<file path="src/rtl/host_mem_xfer_ctrl_pkg.sv">
// Shared types for the host-port transfer engine: FSM encodings and command direction codes.
// WORD_LEN normally comes from the kernel defines; a 32-bit fallback keeps this slice self-contained.
`ifndef WORD_LEN
`define WORD_LEN 32
`endif

package host_mem_xfer_ctrl_pkg;

  typedef enum logic [1:0] {
    XFER_IDLE  = 2'd0,
    XFER_WRITE = 2'd1,
    XFER_READ  = 2'd2,
    XFER_DONE  = 2'd3
  } xfer_state_e;

  localparam logic XFER_DIR_WR = 1'b0;
  localparam logic XFER_DIR_RD = 1'b1;

endpackage

</file>
<file path="src/rtl/host_mem_xfer_ctrl_rd_outreg.sv">
// One-entry read output register: loads a memory word, holds it stable under backpressure,
// and drops valid once the held word is consumed without a replacement.
`ifndef WORD_LEN
`define WORD_LEN 32
`endif

module xfer_rd_outreg #(
  parameter int W = `WORD_LEN
) (
  input  logic         clk,
  input  logic         rst_n,
  input  logic         load,
  input  logic         last_in,
  input  logic [W-1:0] din,
  input  logic         rd_ready,
  output logic [W-1:0] rd_data,
  output logic         rd_valid,
  output logic         rd_last
);

  // Output word register with valid/ready hold behaviour.
  always_ff @(posedge clk or negedge rst_n) begin
    if (!rst_n) begin
      rd_data  <= {W{1'b0}};
      rd_valid <= 1'b0;
      rd_last  <= 1'b0;
    end else if (load) begin
      rd_data  <= din;
      rd_valid <= 1'b1;
      rd_last  <= last_in;
    end else if (rd_valid && rd_ready) begin
      rd_valid <= 1'b0;
      rd_last  <= 1'b0;
    end
  end

endmodule

</file>
<file path="src/rtl/host_mem_xfer_ctrl.sv">
// Host-side transfer engine driving data-memory port B: streams a {dir, base, len} command
// in or out with valid/ready handshakes. Optional running checksum output: HOST_MEM_CHKSUM_EN.
module host_mem_xfer_ctrl
  import host_mem_xfer_ctrl_pkg::*;
#(
  parameter int ADDR_W = 10,
  parameter int LEN_W  = 11
) (
  input  logic                 i_sys_clk,
  input  logic                 i_sys_rst,
  input  logic                 i_cmd_valid,
  output logic                 o_cmd_ready,
  input  logic                 i_cmd_dir,
  input  logic [ADDR_W-1:0]    i_cmd_base,
  input  logic [LEN_W-1:0]     i_cmd_len,
  input  logic [`WORD_LEN-1:0] i_wr_data,
  input  logic                 i_wr_valid,
  output logic                 o_wr_ready,
  output logic [`WORD_LEN-1:0] o_rd_data,
  output logic                 o_rd_valid,
  input  logic                 i_rd_ready,
  output logic                 o_rd_last,
  output logic                 o_host_mem_wr_en,
  output logic                 o_host_mem_rd_en,
  output logic [ADDR_W-1:0]    o_host_addr,
  output logic [`WORD_LEN-1:0] o_host_din,
  input  logic [`WORD_LEN-1:0] i_host_dout,
  output logic                 o_busy,
  output logic                 o_done
`ifdef HOST_MEM_CHKSUM_EN
  ,
  output logic [`WORD_LEN-1:0] o_chksum
`endif
);

  xfer_state_e       state_r, state_s;
  logic [ADDR_W-1:0] addr_r;
  logic [LEN_W-1:0]  rem_r;
  logic              done_r;
  logic              accept_s, wr_hs_s, load_s, rd_hs_s, rem_nz_s, last_s;

  assign rem_nz_s    = (rem_r != {LEN_W{1'b0}});
  assign last_s      = (rem_r == LEN_W'(1));
  assign rd_hs_s     = o_rd_valid && i_rd_ready;
  assign o_host_addr = addr_r;
  assign o_host_din  = i_wr_data;
  assign o_busy      = (state_r != XFER_IDLE);
  assign o_done      = done_r;

  // Next-state and per-state port-B / handshake strobes.
  always_comb begin
    state_s          = state_r;
    o_cmd_ready      = 1'b0;
    o_wr_ready       = 1'b0;
    o_host_mem_wr_en = 1'b0;
    o_host_mem_rd_en = 1'b0;
    accept_s         = 1'b0;
    wr_hs_s          = 1'b0;
    load_s           = 1'b0;
    case (state_r)
      XFER_IDLE: begin
        o_cmd_ready = 1'b1;
        accept_s    = i_cmd_valid;
        if (!i_cmd_valid) begin
          state_s = XFER_IDLE;
        end else if (i_cmd_len == {LEN_W{1'b0}}) begin
          state_s = XFER_DONE;
        end else if (i_cmd_dir == XFER_DIR_WR) begin
          state_s = XFER_WRITE;
        end else begin
          state_s = XFER_READ;
        end
      end
      XFER_WRITE: begin
        o_wr_ready       = 1'b1;
        o_host_mem_wr_en = i_wr_valid;
        wr_hs_s          = i_wr_valid;
        if (i_wr_valid && last_s) begin
          state_s = XFER_DONE;
        end else begin
          state_s = XFER_WRITE;
        end
      end
      XFER_READ: begin
        o_host_mem_rd_en = 1'b1;
        load_s           = (!o_rd_valid || i_rd_ready) && rem_nz_s;
        if (rd_hs_s && o_rd_last) begin
          state_s = XFER_DONE;
        end else begin
          state_s = XFER_READ;
        end
      end
      XFER_DONE: begin
        state_s = XFER_IDLE;
      end
      default: begin
        state_s = XFER_IDLE;
      end
    endcase
  end

  // State register.
  always_ff @(posedge i_sys_clk or negedge i_sys_rst) begin
    if (!i_sys_rst) begin
      state_r <= XFER_IDLE;
    end else begin
      state_r <= state_s;
    end
  end

  // Address and remaining-count tracking; rem stops at zero so it cannot wrap.
  always_ff @(posedge i_sys_clk or negedge i_sys_rst) begin
    if (!i_sys_rst) begin
      addr_r <= {ADDR_W{1'b0}};
      rem_r  <= {LEN_W{1'b0}};
    end else if (accept_s) begin
      addr_r <= i_cmd_base;
      rem_r  <= i_cmd_len;
    end else if ((wr_hs_s || load_s) && rem_nz_s) begin
      addr_r <= addr_r + ADDR_W'(1);
      rem_r  <= rem_r - LEN_W'(1);
    end
  end

  // Completion pulse, registered off the DONE state.
  always_ff @(posedge i_sys_clk or negedge i_sys_rst) begin
    if (!i_sys_rst) begin
      done_r <= 1'b0;
    end else begin
      done_r <= (state_r == XFER_DONE);
    end
  end

  xfer_rd_outreg #(
    .W(`WORD_LEN)
  ) u_rd_outreg (
    .clk      (i_sys_clk),
    .rst_n    (i_sys_rst),
    .load     (load_s),
    .last_in  (last_s),
    .din      (i_host_dout),
    .rd_ready (i_rd_ready),
    .rd_data  (o_rd_data),
    .rd_valid (o_rd_valid),
    .rd_last  (o_rd_last)
  );

`ifdef HOST_MEM_CHKSUM_EN
  logic [`WORD_LEN-1:0] chksum_r;

  // Running sum of words handshaked on whichever stream is active.
  always_ff @(posedge i_sys_clk or negedge i_sys_rst) begin
    if (!i_sys_rst) begin
      chksum_r <= {`WORD_LEN{1'b0}};
    end else if (accept_s) begin
      chksum_r <= {`WORD_LEN{1'b0}};
    end else if (wr_hs_s) begin
      chksum_r <= chksum_r + i_wr_data;
    end else if (rd_hs_s) begin
      chksum_r <= chksum_r + o_rd_data;
    end
  end

  assign o_chksum = chksum_r;
`endif

endmodule

</file>
<file path="config.mk">
export PLATFORM = asap7
export DESIGN_NAME = host_mem_xfer_ctrl
export DESIGN_NICKNAME = d
export VERILOG_FILES = /design/src/rtl/host_mem_xfer_ctrl_pkg.sv /design/src/rtl/host_mem_xfer_ctrl_rd_outreg.sv /design/src/rtl/host_mem_xfer_ctrl.sv
export SDC_FILE = /design/constraint.sdc
export NUM_CORES = 1
export LEC_CHECK = 0
export BUFFER_PORTS_ARGS = -buffer_cell BUFx2_ASAP7_75t_R
export CORE_MARGIN = 1
export CORE_UTILIZATION = 44
export CORNER = TC
export CTS_CLUSTER_DIAMETER = 15
export DETAILED_ROUTE_END_ITERATION = 8
export GPL_ROUTABILITY_DRIVEN = 0
export GPL_TIMING_DRIVEN = 0
export PLACE_DENSITY = 0.91
export SYNTH_ARGS = -nofsm -noshare
export SYNTH_HDL_FRONTEND = slang
export SYNTH_SLANG_ARGS = --single-unit
</file>
<file path="constraint.sdc">
# times in ps, capacitances in fF
create_clock -name i_sys_clk -period 260 [get_ports i_sys_clk]
set_clock_uncertainty 15 [all_clocks]
set_input_delay 39 -clock i_sys_clk [delete_from_list [all_inputs] [get_ports i_sys_clk]]
set_output_delay 39 -clock i_sys_clk [all_outputs]
set_load 3 [all_outputs]
</file>
**Word level (Yosys, flattened, before mapping)**

Index checks and enable logic that the tools add are counted.

- Mux-type cells: 19
- Reduce and logical (&&, ||, !) cells: 14
- Add/subtract/negate cells: 2
- Eq/ne operators: 4

Operator list:

| cell | number |
|---|---|
| $mux 11 | 2 |
| $mux 10 | 2 |
| $eq 11x1->1 const B | 1 |
| $logic_not 11->1 | 1 |
| $reduce_bool 11->1 | 1 |
| $sub 11x1->11 const B | 1 |
| $add 10x1->10 const B | 1 |
| $mux 1 | 10 |
| $mux 2 | 4 |
| $pmux 2 s4 | 1 |
| $reduce_bool 2->1 | 3 |
| $logic_and 1x1->1 | 5 |
| $eq 2x2->1 const B | 2 |
| $eq 2x1->1 const B | 1 |
| $logic_not 2->1 | 1 |
| $logic_or 1x1->1 | 2 |
| $logic_not 1->1 | 1 |

- Output and inout bits: 82
- Input port bits: 91
- Bits in registers: 58

**Longest topological paths before layout**

Gate-level depths: netlist of run 1.

- Depth in word-level cells: 8
- Gate-level depth with buffers: 7
- Depth with buffers taken out: 5

**By module**

From an unflattened synthesis of run 1, not the netlist that was laid out.

- Cells, all modules: 349
- Area total of the unflattened synthesis: 47.268 µm²

By module, submodules not included:

| module | area each (µm²) | instances | cells an instance |
|---|---|---|---|
| host_mem_xfer_ctrl | 26.404 | 1 | 205 |
| xfer_rd_outreg | 20.864 | 1 | 144 |

**Worst setup path before layout of run 1**

OpenSTA, ideal clock, no wires.

- Path kind: reg-to-reg
- Start: register rem_r[0]
- End: register u_rd_outreg.rd_data[25]
- Stages on the path, launching flop included: 7
- Setup slack: -18.9 ps
- Clock period less this slack: 278.9 ps
- Library setup time: 18.8 ps
- Required time: 226.2 ps
- Data arrival time: 245.1 ps
- Path buffers: 1
- Cell sequence: DFFASRHQNx1 AND4x2 NAND3x1 AND3x2 BUFx3 AND2x2 AO21x2

- Cells in the longest elaborated chain, start to end: 3

Ends and longest elaborated chain:

| what | RTL line | RTL |
|---|---|---|
| start, declared | host_mem_xfer_ctrl.sv:38 | `logic [LEN_W-1:0] rem_r;` |
| start signal, assigned | host_mem_xfer_ctrl.sv:115 | `rem_r <= {LEN_W{1'b0}};` |
| start signal, assigned | host_mem_xfer_ctrl.sv:118 | `rem_r <= i_cmd_len;` |
| start signal, assigned | host_mem_xfer_ctrl.sv:121 | `rem_r <= rem_r - LEN_W'(1);` |
| $reduce_bool 11->1 | host_mem_xfer_ctrl.sv:42 | `assign rem_nz_s = (rem_r != {LEN_W{1'b0}});` |
| $logic_and 1x1->1 | host_mem_xfer_ctrl.sv:86 | `load_s = (!o_rd_valid \|\| i_rd_ready) && rem_nz_s;` |
| $mux 1 | host_mem_xfer_ctrl.sv:60 | `case (state_r)` |
| end signal, assigned | host_mem_xfer_ctrl_rd_outreg.sv:24 | `rd_data <= {W{1'b0}};` |
| end signal, assigned | host_mem_xfer_ctrl_rd_outreg.sv:28 | `rd_data <= din;` |
| end, declared | host_mem_xfer_ctrl_rd_outreg.sv:16 | `output logic [W-1:0] rd_data,` |

Every way passes these cells.
A chain may end at the register's enable or synchronous reset.

**Worst setup path after layout of run 1**

- Start: register state_r[1]
- End: register rem_r[3]

- Cells in the longest elaborated chain, start to end: 5

Ends and longest elaborated chain:

| what | RTL line | RTL |
|---|---|---|
| start, declared | host_mem_xfer_ctrl.sv:36 | `xfer_state_e state_r, state_s;` |
| start signal, assigned | host_mem_xfer_ctrl.sv:107 | `state_r <= state_s;` |
| $eq 2x1->1 / $eq 2x2->1 (equally long branches) | host_mem_xfer_ctrl.sv:60 |  |
| $mux 1 | host_mem_xfer_ctrl.sv:60 |  |
| $logic_or 1x1->1 | host_mem_xfer_ctrl.sv:119 | `end else if ((wr_hs_s \|\| load_s) && rem_nz_s) begin` |
| $logic_and 1x1->1 | host_mem_xfer_ctrl.sv:119 |  |
| $reduce_bool 2->1 (no line) | n/a |  |

Several ways; a longest one is shown, not always the timed one.

==> results of run 1 <==
## layout make-up
cell class	instances	area, um2	share of cell area [%]
Buffer	45	4.04	5.34
Clock buffer	15	1.36	1.79
Clock inverter	1	0.0729	0.0965
Inverter	58	2.62	3.47
Multi-Input combinational cell	183	21.0	27.8
Sequential cell	58	22.0	29.1
Tap cell	74	2.16	2.86
Tie cell	58	2.54	3.36
Timing Repair Buffer	248	19.8	26.2
## layer usage
metal	vias up	wire, um	part of all wire, %	track usage [%]
M6	0	0	0	0
M5	0	80	5.5	4.12
M4	95	237	16	5.45
M1	1661	-	-	-
M3	472	715	49	23.2
M7	-	0	0	0
M2	2404	418	29	22.1
## tightest hold or removal path: cells and delay by family
kind	cells	cell delay, ps
buffers and inverters	3	41
AO/OA/AOI/OAI	1	21
## state kept, by name, indices dropped and copies added, names as in the netlist
| name | flops |
|---|---|
| rem_r | 11 |
| u_rd_outreg.rd_last | 1 |
| u_rd_outreg.rd_data | 32 |
| u_rd_outreg.rd_valid | 1 |
| o_host_addr | 10 |
| state_r | 2 |
| o_done | 1 |
## final timing paths
check	slack, ps	cells after the start	end
setup / recovery	-27	7	rem_r[3]$_DFFE_PN0P_
hold / removal	6	4	u_rd_outreg.rd_valid$_DFFE_PN0P_
setup reg to reg	-27	7	rem_r[3]$_DFFE_PN0P_
hold reg to reg	54	2	u_rd_outreg.rd_data[2]$_DFFE_PN0P_
max in group asynchronous	162	1	u_rd_outreg.rd_data[30]$_DFFE_PN0P_
min in group asynchronous	9	1	u_rd_outreg.rd_data[12]$_DFFE_PN0P_
## stage by stage
stage | std cells | hold slack [ps] | utilization [%]
4_1_cts | 728 | 4.68 | 70.9
5_1_grt | 740 | 0.945 | 74.1
6_report | 740 | 5.96 | 74.1
3_3_place_gp | 614 | 49.2 | 60.4
3_5_place_dp | 614 | 50.3 | 60.4
2_1_floorplan | 400 | 2.84 | -
## cells by family after synthesis
| kind of cell | share of synthesized area [%] |
|---|---|
| flip-flops | 47.3 |
| AND/OR/NAND/NOR | 20.9 |
| buffers and inverters | 13.2 |
| AO/OA/AOI/OAI | 14.9 |
| other | 0.0942 |
| XOR/XNOR | 3.55 |
## power groups by stage
stage / combinational [uW] / sequential [uW] / clock, uW
floorplan: 163 / 271 / 0
global placement: 220 / 277 / 0
detailed placement: 222 / 278 / 0
CTS: 295 / 256 / 177
global route: 321 / 259 / 188
finish: 310 / 257 / 178
## Yosys cell counts (all sizes together)
master,count
AND2,47
AND3,13
AND4,9
AO21,47
AO22,1
AO221,3
AO32,1
AOI21,1
AOI22,1
BUF,45
DFFASRHQN,58
INV,58
NAND2,4
NAND3,3
NOR2,1
NOR3,1
OA21,6
OA211,7
OAI21,3
OR2,2
OR3,10
OR4,9
OR5,2
TIEHI,1
XNOR2,10
## what timing repair did
action                                 in CTS  in global routing
gates cloned                               10                  0
endpoints found under the hold margin      54                  1
setup endpoints to repair                  58                 60
gates resized for setup                    39                 39
pin swaps                                  24                 27
hold buffers                               59                  1
setup buffers                              29                 12
==> metrics.md, run 1 <==
| Metric | Value |
|---|---|
| Startpoint of the worst setup timing path | `state_r[1]$_DFF_PN0_` |
| Final HPWL DP | `913 um` |
| I/O pin total | `between 150 and 200` |
| Part of the power in registers | `34.5%` |
| Rel. slew slack | `18.7%` |
| Unrepaired setup endpoints after global routing | `true` |
| CTS tree | `done` |
| PnR worst setup slack | `-27.5 ps` |
| Most Frequent Cell on Critical Path | `BUFx6f_ASAP7_75t_R` |
| ANT cells | `0` |
| Most common cell after layout, fill and taps aside | `BUFx2_ASAP7_75t_R` |
| Portion of synthesized cell area occupied by the leading cell type | `47.3%` |
| Power per cell area | `9870 nW/um2` |
| CTS max path bufs | `2` |
| Total chip power | `746 uW` |
| Final hold violation count | `0` |
| Maximum number of pins on one net before global-route repair | `59` |
| Violations in the final reports | `negative setup slack` |
| Residual DRC count | `0` |
| Post-Layout Inst Area | `75.6 um2` |
| Part of the total power dissipated in combinational logic | `about two fifths` |
| Height of the die | `between 10 and 15 um` |
| Cell taking the most area after synthesis | `DFFASRHQNx1_ASAP7_75t_R` |
| Startpoint-to-endpoint class of the critical path | `flop to flop` |
| Clk root buf | `BUFx2_ASAP7_75t_R` |
| Instance area after placement | `61.6 um2` |
| Cell Int Power | `484 uW` |
| Least-Margin Pin Slew | `260 ps` |
| Clk network pwr share | `23.9%` |
| Portion of the clock cycle consumed by the worst path in the final layout | `111%` |
| Sequential-to-total area share from yosys stat | `47.3%` |
| Total setup violations reported at the end of the flow | `between 50 and 60` |
| CP Buf/Inv Count | `2` |
| Synthesis Warnings | `1` |
| Final layout net count | `752` |
| Largest cells by area after synthesis | `DFFASRHQNx1_ASAP7_75t_R, AND2x2_ASAP7_75t_R, AO21x1_ASAP7_75t_R, BUFx2_ASAP7_75t_R, INVx1_ASAP7_75t_R` |
| Mean post-synth cell area | `approximately 0.14 um2` |
| Switching part of the total | `between 30% and 40%` |
| Max-cap viol count | `0` |
| Top library cells by usage in the layout, fill and taps aside | `BUFx2_ASAP7_75t_R, DFFASRHQNx1_ASAP7_75t_R, TIEHIx1_ASAP7_75t_R` |
| Core area | `102 um2` |
| Reg-to-Reg Start | `state_r[1]$_DFF_PN0_` |
| TritonCTS Buffers | `9` |
| IR drop worst, VDD | `4.06 mV` |
| Clock net sink count | `58` |
| Crit. End Element | `flop` |
| Initial standard-cell utilization of the core | `between 40 and 50%` |
| Port Buf Inserts | `140` |
| Startpoint class of the critical path | `flop` |
| Distinct cell type count after synthesis | `35` |
| Fraction of layout instances using a drive strength above 1 | `60.5%` |
| Number of global-route vias before repair | `between 4k and 5k` |
| Number of iterations in the first detailed-routing pass | `4` |
| CP max stage delay | `a little under 70 ps` |
| CTS HTree Levels | `3` |
| Initial drt markers | `86` |
| Netlist area before placement | `46.5 um2` |
| Detail-routed net length per standard cell | `between 1.5 and 2 um` |
| Peak fanout along the critical path | `5` |
| Total global routing track utilization | `roughly 11%` |
| Number of instances in the synthesized netlist | `343` |
| Fillers | `459` |
| Wire length after detailed routing | `about 1.5 mm` |
| Flip-flop and latch count after synthesis | `58` |
| Die area | `roughly 150 um2` |
| Worst endpoint required time | `roughly 300 ps` |
| Residual overflow from global routing | `0` |
| Startpoint of the worst hold path | `i_rd_ready` |
| Clock latency reported for the late side of the worst-skew pair | `~62 ps` |
| Via count | `4632` |
| Classification of the worst-slack hold path | `input pin to flop` |
| Setup Total Neg Slack | `-1091 ps` |
| Area overhead of the layout relative to synthesis | `62.7%` |
| Net switching power of the design | `about 260 uW` |
| Crit path DAT | `329 ps` |
| Post-detailed-route count of antenna-violating nets | `0` |
| Maximum frequency from static timing analysis | `approximately 3.5 GHz` |
| Chip width | `12.3 um` |
| Count of standard-cell rows | `37` |
| Worst slack at placement | `-43.9 ps` |
| Time the worst path needs with I/O delays and setup | `between 200 and 300 ps` |
| Lkg Pwr | `0.0758 uW` |
| First-pass GRT wire length | `about 2.1 mm` |
| CP delay by family, top | `simple AND/OR/NAND/NOR gates` |
| Clock-pin transition on the worst setup and hold timing paths | `32 ps` |
| Result of the run | `complete, but fails checks` |
| Max Transition Viols Final | `0` |
| Crit path max-delay cell type | `DFFASRHQNx1_ASAP7_75t_R` |
| Via-to-Cell Ratio | `6.26` |
| Critical path cell sequence | `BUFx6f, AND2x4, AO22x2, BUFx6f, AND3x4, OR3x1, OA211x2` |
(Power assumes the default switching activity.)
==> run 2: changes to the inputs <==
--- a/config.mk
+++ b/config.mk
@@ -16,4 +16,7 @@
 export PLACE_DENSITY = 0.91
 export SYNTH_ARGS = -nofsm -noshare
 export SYNTH_HDL_FRONTEND = slang
+export SYNTH_HIERARCHICAL = 1
+export SYNTH_MINIMUM_KEEP_SIZE = 0
 export SYNTH_SLANG_ARGS = --single-unit
+export TNS_END_PERCENT = 1
==> run 2 against run 1 <==
Register-to-register slack worse by 11 ps. Sequential power grew 95%. Synthesized cell count rose by 1.7%. Global-route usage is 0.98 points lower. Synthesized area up 1.8%. The flow still finishes with violations (negative setup slack).
==> metrics.md, run 2 <==
| Metric | Value |
|---|---|
| Count of standard-cell rows | `38 (+2.7%)` |
| Portion of synthesized cell area occupied by the leading cell type | `46.5% (-0.82 points)` |
| Async set or reset register ratio after synthesis | `100% (unchanged)` |
| Peak fanout along the critical path | `10 (+5)` |
| Number of flip-flops in the largest register | `32 (unchanged)` |
| Clk root buf | `BUFx2_ASAP7_75t_R` |
| Final hold violation count | `0 (unchanged)` |
| Mean post-synth cell area | `0.135 um2 (about the same)` |
| DR WL M4 | `174 um (-27%)` |
| Sequential-to-total area share from yosys stat | `46.5% (-0.82 points)` |
| Initial drt markers | `89 (+3.5%)` |
| Register-to-register setup slack | `-39 ps (-11 ps)` |
| CTS max path bufs | `2 (unchanged)` |
| Port Buf Inserts | `140 (unchanged)` |
| Ranking of synthesized cells by instance count | `INVx1_ASAP7_75t_R, DFFASRHQNx1_ASAP7_75t_R, AND2x2_ASAP7_75t_R, AO21x1_ASAP7_75t_R, BUFx2_ASAP7_75t_R` |
| Most common cell after layout, fill and taps aside | `BUFx2_ASAP7_75t_R` |
| Final layout net count | `721 (-4.1%)` |
| Number of iterations in the first detailed-routing pass | `4 (unchanged)` |
| Result of the run | `complete, but fails checks` |
| Clock-pin transition on the worst setup and hold timing paths | `33 ps (about the same)` |
| Largest cells by area after synthesis | `DFFASRHQNx1_ASAP7_75t_R, AND2x2_ASAP7_75t_R, AO21x1_ASAP7_75t_R, BUFx2_ASAP7_75t_R, INVx1_ASAP7_75t_R` |
| Total setup violations reported at the end of the flow | `60 (+3.4%)` |
| Die area | `153 um2 (+1.5%)` |
| Critical path capture point | `o_host_addr[0]$_DFFE_PN0P_` |
| I/O pin total | `173 (unchanged)` |
| Worst r2r dst | `o_host_addr[0]$_DFFE_PN0P_` |
| Register ranked first by flip-flop count | `u_rd_outreg/rd_data` |
| PnR worst setup slack | `-38.8 ps (-11.4 ps)` |
| M3 wire length | `666 um (-6.9%)` |
| Reg-to-Reg Start | `state_r[0]$_DFF_PN0_` |
| Wire length after detailed routing | `1.30 mm (-10%)` |
| Violations in the final reports | `negative setup slack` |
| First-pass GRT wire length | `2.01 mm (-6.5%)` |
| Crit path DAT | `343 ps (+14 ps)` |
| Setup Total Neg Slack | `-1507 ps (-417 ps)` |
| Portion of the clock cycle consumed by the worst path in the final layout | `115% (+4.4 points)` |
| Fraction of layout instances using a drive strength above 1 | `58.0% (-2.6 points)` |
| Startpoint class of the critical path | `flop` |
| Total global routing track utilization | `10.2% (-0.98 points)` |
| Height of the die | `12.4 um (+0.73%)` |
| Time the worst path needs with I/O delays and setup | `299 ps (+11.4 ps)` |
| Initial standard-cell utilization of the core | `44.7% (-0.89 points)` |
| Maximum frequency from static timing analysis | `3.35 GHz (-3.8%)` |
| Startpoint-to-endpoint class of the critical path | `flop to flop` |
| Clock net sink count | `58 (unchanged)` |
| Final HPWL DP | `902 um (-1.2%)` |
| Instance area after placement | `62.8 um2 (+2.0%)` |
| Chip width | `12.4 um (+0.73%)` |
| Max-cap viol count | `0 (unchanged)` |
| Distinct cell type count after synthesis | `35 (unchanged)` |
| Startpoint of the worst setup timing path | `state_r[0]$_DFF_PN0_` |
| CTS tree | `done` |
| IR drop worst, VDD | `7.28 mV (+79%)` |
| Length in cells of the worst reg-to-reg path | `7 (unchanged)` |
| Post-synth top flop | `DFFASRHQNx1_ASAP7_75t_R` |
| Worst endpoint required time | `304 ps (+3 ps)` |
| Post-detailed-route count of antenna-violating nets | `0 (unchanged)` |
| Routed length on M2 | `376 um (-10%)` |
| Classification of the worst-slack hold path | `input pin to async pin` |
| Core area | `106 um2 (+3.8%)` |
| Tightest hold margin | `6.61 ps (+0.654 ps)` |
| Netlist area before placement | `47.3 um2 (+1.8%)` |
| Residual DRC count | `0 (unchanged)` |
| Flip-flop and latch count after synthesis | `58 (unchanged)` |
| Detail-routed net length per standard cell | `1.83 um (-6.8%)` |
| Residual overflow from global routing | `0 (unchanged)` |
| Unrepaired setup endpoints after global routing | `true` |
| Top library cells by usage in the layout, fill and taps aside | `BUFx2_ASAP7_75t_R, DFFASRHQNx1_ASAP7_75t_R, TIEHIx1_ASAP7_75t_R` |
| Clock latency reported for the late side of the worst-skew pair | `63 ps (about the same)` |
| ANT cells | `0 (unchanged)` |
| Crit. End Element | `flop` |
| Cell taking the most area after synthesis | `DFFASRHQNx1_ASAP7_75t_R` |
| TritonCTS Buffers | `9 (unchanged)` |
| CTS HTree Levels | `3 (unchanged)` |
| Highest routed metal layer | `M5` |
| Least-Margin Pin Slew | `258 ps (-2.70 ps)` |
| Max Transition Viols Final | `0 (unchanged)` |
| Number of global-route vias before repair | `4472 (-0.89%)` |
| Synthesis Warnings | `33 (+32)` |
| Via count | `4310 (-7.0%)` |
| Lkg Pwr | `0.0567 uW (-25%)` |
| Number of instances in the synthesized netlist | `349 (+1.7%)` |
| Most used standard cell by instance count after synthesis | `INVx1_ASAP7_75t_R` |
| Rel. slew slack | `19.5% (+0.84 points)` |
| Via-to-Cell Ratio | `6.06 (-3.2%)` |
| Post-Layout Inst Area | `70.9 um2 (-6.1%)` |
| Maximum number of pins on one net before global-route repair | `59 (unchanged)` |
| Power per cell area | `19100 nW/um2 (+94%)` |
| Area overhead of the layout relative to synthesis | `50.1%` |
[run 2: cell count changes after synthesis, sizes merged, moves of 4 or more]
| cell | previous run | this run |
|---|---|---|
| NOR2 | 1 | 6 |
| OR3 | 10 | 6 |
| OA211 | 7 | 16 |
| AND3 | 13 | 6 |
| AND4 | 9 | 4 |
| AND5 | 0 | 4 |
[run 2: area by class of cell]
class,count,area (um2)
buffer,46,4.07
timing repair buffer,214,16.2
sequential,58,22.0
tap,76,2.22
inverter,61,2.80
clock buffer,11,1.06
multi-input combinational,182,19.6
fill,467,34.9
clock inverter,5,0.423
tie,58,2.54
[run 2: routing by layer]
metal	vias to the layer above	global-route usage (%)
M1	1619	-
M2	2222	17.8
M3	370	22.8
M4	99	5.05
M5	0	4.22
M6	0	0
M7	-	0
[run 2: metrics by stage]
stage	std cells	setup WS, ps	total power, uW	util (%)
floorplan	405	-10.7	941	-
global placement	621	-32.7	1110	59.4
detailed placement	621	-37.3	1120	59.4
CTS	701	-34.3	1340	66.0
global route	711	-46.7	1400	67.0
finish	711	-38.8	1360	67.0
[run 2: cell families (layout without fill, tap and decap cells)]
kind of cell    after synthesis  count (layout)  share of synthesized area, %
other cells                   2              58                         0.185
simple gates                 95              95                          19.4
buf+inv                     107             337                          13.2
flops                        58              58                          46.5
xor+xnor                      7               7                          2.38
compound gates               80              80                          18.3
[run 2: worst min path at each step]
stage / start / to / slack (ps) / cells after the start
finish: i_sys_rst / state_r[0]$_DFF_PN0_ / 7 / 1
CTS: i_rd_ready / u_rd_outreg/rd_valid$_DFFE_PN0P_ / 0.5 / 4
global placement: i_cmd_len[10] / rem_r[10]$_DFFE_PN0P_ / 50 / 2
detailed placement: i_cmd_len[10] / rem_r[10]$_DFFE_PN0P_ / 51 / 2
global route: i_host_dout[15] / u_rd_outreg/rd_data[15]$_DFFE_PN0P_ / 0.002 / 4
floorplan: i_sys_rst / o_done$_DFF_PN0_ / 3 / 0
[run 2: worst max-delay path: stages, from the launching register on]
cell and delay [ps]:
DFFASRHQNx1_ASAP7_75t_R 82, INVx1_ASAP7_75t_R 22, AND3x4_ASAP7_75t_R 34, BUFx3_ASAP7_75t_R 21, OA21x2_ASAP7_75t_R 27, BUFx6f_ASAP7_75t_R 23, OR3x1_ASAP7_75t_R 31, OA211x2_ASAP7_75t_R 36
[run 2: power by group]
part / internal [uW] / switching (uW) / total, uW
clock: 75.4 / 107 / 183
combinational: 335 / 338 / 673
sequential: 415 / 85.2 / 500
[run 2: repair_timing]
action,4_1_cts,5_1_grt
gates resized for setup,28,6
setup buffers,6,1
pin swaps,10,4
setup endpoints to repair,59,63
hold buffers,58,9
hold endpoints to repair,55,9
==> run 3: changes to the inputs <==
--- a/config.mk
+++ b/config.mk
@@ -13,7 +13,8 @@
 export DETAILED_ROUTE_END_ITERATION = 8
 export GPL_ROUTABILITY_DRIVEN = 0
 export GPL_TIMING_DRIVEN = 0
-export PLACE_DENSITY = 0.91
+export MAX_ROUTING_LAYER = M5
+export PLACE_DENSITY_LB_ADDON = 0.25
 export SYNTH_ARGS = -nofsm -noshare
 export SYNTH_HDL_FRONTEND = slang
 export SYNTH_HIERARCHICAL = 1
==> run 3 against run 2 <==
The run still ends with negative setup slack unresolved. Clock-buffer cell count is 5 higher. Non-clock buffer count is 3 higher. Design area is 0.90% higher. Largest power group unchanged. Clock power is 8% higher. Hold slack worse by 0.80 ps. Sequential cell count stayed put. Register-to-register slack better by 8 ps. Critical path type unchanged. Critical path depth stayed put.
==> metrics.md, run 3 (same netlist as run 2, synthesis figures left out) <==
| Metric | Value |
|---|---|
| Critical path cell sequence | `BUFx3, OA211x2, BUFx6f, BUFx6f, OAI21x1, OR2x2, OA211x2` |
| Clock net sink count | `58 (unchanged)` |
| Maximum number of pins on one net before global-route repair | `59 (unchanged)` |
| Initial drt markers | `89 (unchanged)` |
| CP Buf/Inv Count | `3 (unchanged)` |
| Area overhead of the layout relative to synthesis | `51.4%` |
| Crit. End Element | `flop` |
| Total chip power | `1370 uW (+1.4%)` |
| First-pass GRT wire length | `1.92 mm (-4.4%)` |
| Register ranked first by flip-flop count | `u_rd_outreg/rd_data` |
| Least-Margin Pin Slew | `263 ps (+5.38 ps)` |
| Startpoint-to-endpoint class of the critical path | `flop to flop` |
| Via count | `4302 (-0.19%)` |
| Classification of the worst-slack hold path | `input pin to flop` |
| Final hold violation count | `0 (unchanged)` |
| Endpoint of the worst hold path | `state_r[1]$_DFF_PN0_` |
| Hold path cells | `4` |
| Chip width | `12.4 um (unchanged)` |
| Portion of the clock cycle consumed by the worst path in the final layout | `112% (-2.9 points)` |
| Post-Layout Cell Count | `715 (+0.56%)` |
| Register-to-register setup slack | `-31 ps (+8 ps)` |
| CTS tree | `done` |
| Worst endpoint required time | `289 ps (-15 ps)` |
| Result of the run | `complete, but fails checks` |
| Via-to-Cell Ratio | `6.02 (-0.74%)` |
| Crit path DAT | `321 ps (-22 ps)` |
| Clock latency reported for the late side of the worst-skew pair | `61 ps (-2 ps)` |
| Rel. slew slack | `17.8% (-1.7 points)` |
| Clk root buf | `BUFx2_ASAP7_75t_R` |
| Final HPWL DP | `879 um (-2.6%)` |
| CTS HTree Levels | `3 (unchanged)` |
| Max-cap viol count | `0 (unchanged)` |
| Core area | `106 um2 (unchanged)` |
| M3 wire length | `582 um (-13%)` |
| CP max stage delay | `66 ps (-16 ps)` |
| Time the worst path needs with I/O delays and setup | `291 ps (-7.59 ps)` |
| Final layout net count | `725 (+0.55%)` |
| Total global routing track utilization | `12.7% (+2.5 points)` |
| Die area | `153 um2 (unchanged)` |
| Max Transition Viols Final | `0 (unchanged)` |
| Post-detailed-route count of antenna-violating nets | `0 (unchanged)` |
| Startpoint of the worst setup timing path | `state_r[0]$_DFF_PN0_` |
| Fraction of layout instances using a drive strength above 1 | `57.9% (about the same)` |
| Wire length after detailed routing | `1.22 mm (-6.1%)` |
| Number of flip-flops in the largest register | `32 (unchanged)` |
| Worst r2r dst | `o_host_addr[5]$_DFFE_PN0P_` |
| CTS max path bufs | `2 (unchanged)` |
| Number of global-route vias before repair | `4155 (-7.1%)` |
| Fillers | `560 (+20%)` |
| PnR worst setup slack | `-31.3 ps (+7.59 ps)` |
| Lkg Pwr | `0.0586 uW (+3.4%)` |
| Violations in the final reports | `negative setup slack` |
| Crit path max-delay cell type | `DFFASRHQNx1_ASAP7_75t_R` |
| Height of the die | `12.4 um (unchanged)` |
| Most common cell after layout, fill and taps aside | `BUFx2_ASAP7_75t_R` |
| Length in cells of the worst reg-to-reg path | `7 (unchanged)` |
| Residual DRC count | `0 (unchanged)` |
| Residual overflow from global routing | `0 (unchanged)` |
| Peak fanout along the critical path | `7 (-3)` |
| Setup Total Neg Slack | `-1103 ps (+405 ps)` |
| Maximum frequency from static timing analysis | `3.43 GHz (+2.6%)` |
| Port Buf Inserts | `140 (unchanged)` |
| ANT cells | `0 (unchanged)` |
| Initial standard-cell utilization of the core | `44.7% (unchanged)` |
| Clock-pin transition on the worst setup and hold timing paths | `30 ps (-4 ps)` |
| Total setup violations reported at the end of the flow | `56 (-6.7%)` |
| TritonCTS Buffers | `9 (unchanged)` |
| Unrepaired setup endpoints after global routing | `true` |
| CP delay by family, top | `compound AO/OA/AOI/OAI gates` |
| Startpoint of the worst hold path | `i_cmd_dir` |
| Reg-to-Reg Start | `state_r[0]$_DFF_PN0_` |
| Inst Count DP | `621 (unchanged)` |
| Power per cell area | `19200 nW/um2 (+0.49%)` |
| Startpoint class of the critical path | `flop` |
| DR WL M4 | `152 um (-13%)` |
| Count of standard-cell rows | `38 (unchanged)` |
| Routed length on M2 | `399 um (+6.1%)` |
| Top library cells by usage in the layout, fill and taps aside | `BUFx2_ASAP7_75t_R, DFFASRHQNx1_ASAP7_75t_R, TIEHIx1_ASAP7_75t_R` |
| IR drop worst, VDD | `7.60 mV (+4.5%)` |
| Share of the core filled with cells | `67.6% (+0.61 points)` |
| Number of iterations in the first detailed-routing pass | `4 (unchanged)` |
| I/O pin total | `173 (unchanged)` |
| Detail-routed net length per standard cell | `1.71 um (-6.6%)` |
==> run 3: cell count changes in the layout (fill, tap and decap cells not counted), moves of 2 or more <==
| cell | delta |
|---|---|
| BUFx2_ASAP7_75t_R | -3 |
| BUFx3_ASAP7_75t_R | +9 |
| BUFx4f_ASAP7_75t_R | -5 |
| BUFx6f_ASAP7_75t_R | +5 |
| INVx3_ASAP7_75t_R | -2 |
| INVx4_ASAP7_75t_R | -4 |
==> run 3: area by class of cell <==
type	count	area [um2]	area share (%)
sequential	58	22.0	30.7
tap	76	2.22	3.10
buffer	46	4.24	5.93
inverter	61	2.78	3.89
clock buffer	16	1.66	2.32
timing repair buffer	217	16.6	23.1
tie	58	2.54	3.54
multi-input combinational	183	19.6	27.4
==> run 3: metrics by stage <==
stage | cell area [um2] | worst slack [ps] | hold WS (ps)
global placement | 62.8 | -36.8 | 50.3
detailed placement | 62.8 | -37.6 | 50.8
floorplan | 50.4 | -10.7 | 2.84
global route | 71.6 | -35.4 | 0.456
finish | 71.6 | -31.3 | 5.81
CTS | 71.0 | -26.7 | 0.449
==> run 3: worst max-delay path by stage <==
| stage | depth (start not counted) | slack [ps] | end |
|---|---|---|---|
| global route | 9 | -35 | o_host_addr[2]$_DFFE_PN0P_ |
| detailed placement | 5 | -38 | o_host_addr[1]$_DFFE_PN0P_ |
| CTS | 8 | -27 | o_host_addr[5]$_DFFE_PN0P_ |
| finish | 7 | -31 | o_host_addr[5]$_DFFE_PN0P_ |
| global placement | 5 | -37 | o_host_addr[1]$_DFFE_PN0P_ |
| floorplan | 6 | -11 | rem_r[4]$_DFFE_PN0P_ |
==> run 3: metal layers <==
layer  share of wire, %  track usage [%]
M2                   33             20.6
M3                   48             19.7
M4                   12             3.34
M5                  7.0             4.38
M6                    0                -
M7                    0                -
==> run 3: where the power goes <==
group          internal (uW)  leakage (uW)  switching, uW
sequential               416       0.00974           75.2
clock                    106       0.00198           90.8
combinational            343        0.0469            344
==> run 3: timing repair <==
action                                  in CTS  in global routing
hold buffers                                53                  6
setup buffers                               16                  1
endpoints found under the hold margin       52                  6
gates resized for setup                     32                  3
endpoints found under the setup margin      59                 61
gates cloned                                 2                  0
pin swaps                                   12                  6
==> run 3: worst reg2reg max path: stages, from the launching register on <==
cell                     delay [ps]
DFFASRHQNx1_ASAP7_75t_R          66
BUFx3_ASAP7_75t_R                26
OA211x2_ASAP7_75t_R              41
BUFx6f_ASAP7_75t_R               23
BUFx6f_ASAP7_75t_R               18
OAI21x1_ASAP7_75t_R              29
OR2x2_ASAP7_75t_R                31
OA211x2_ASAP7_75t_R              26
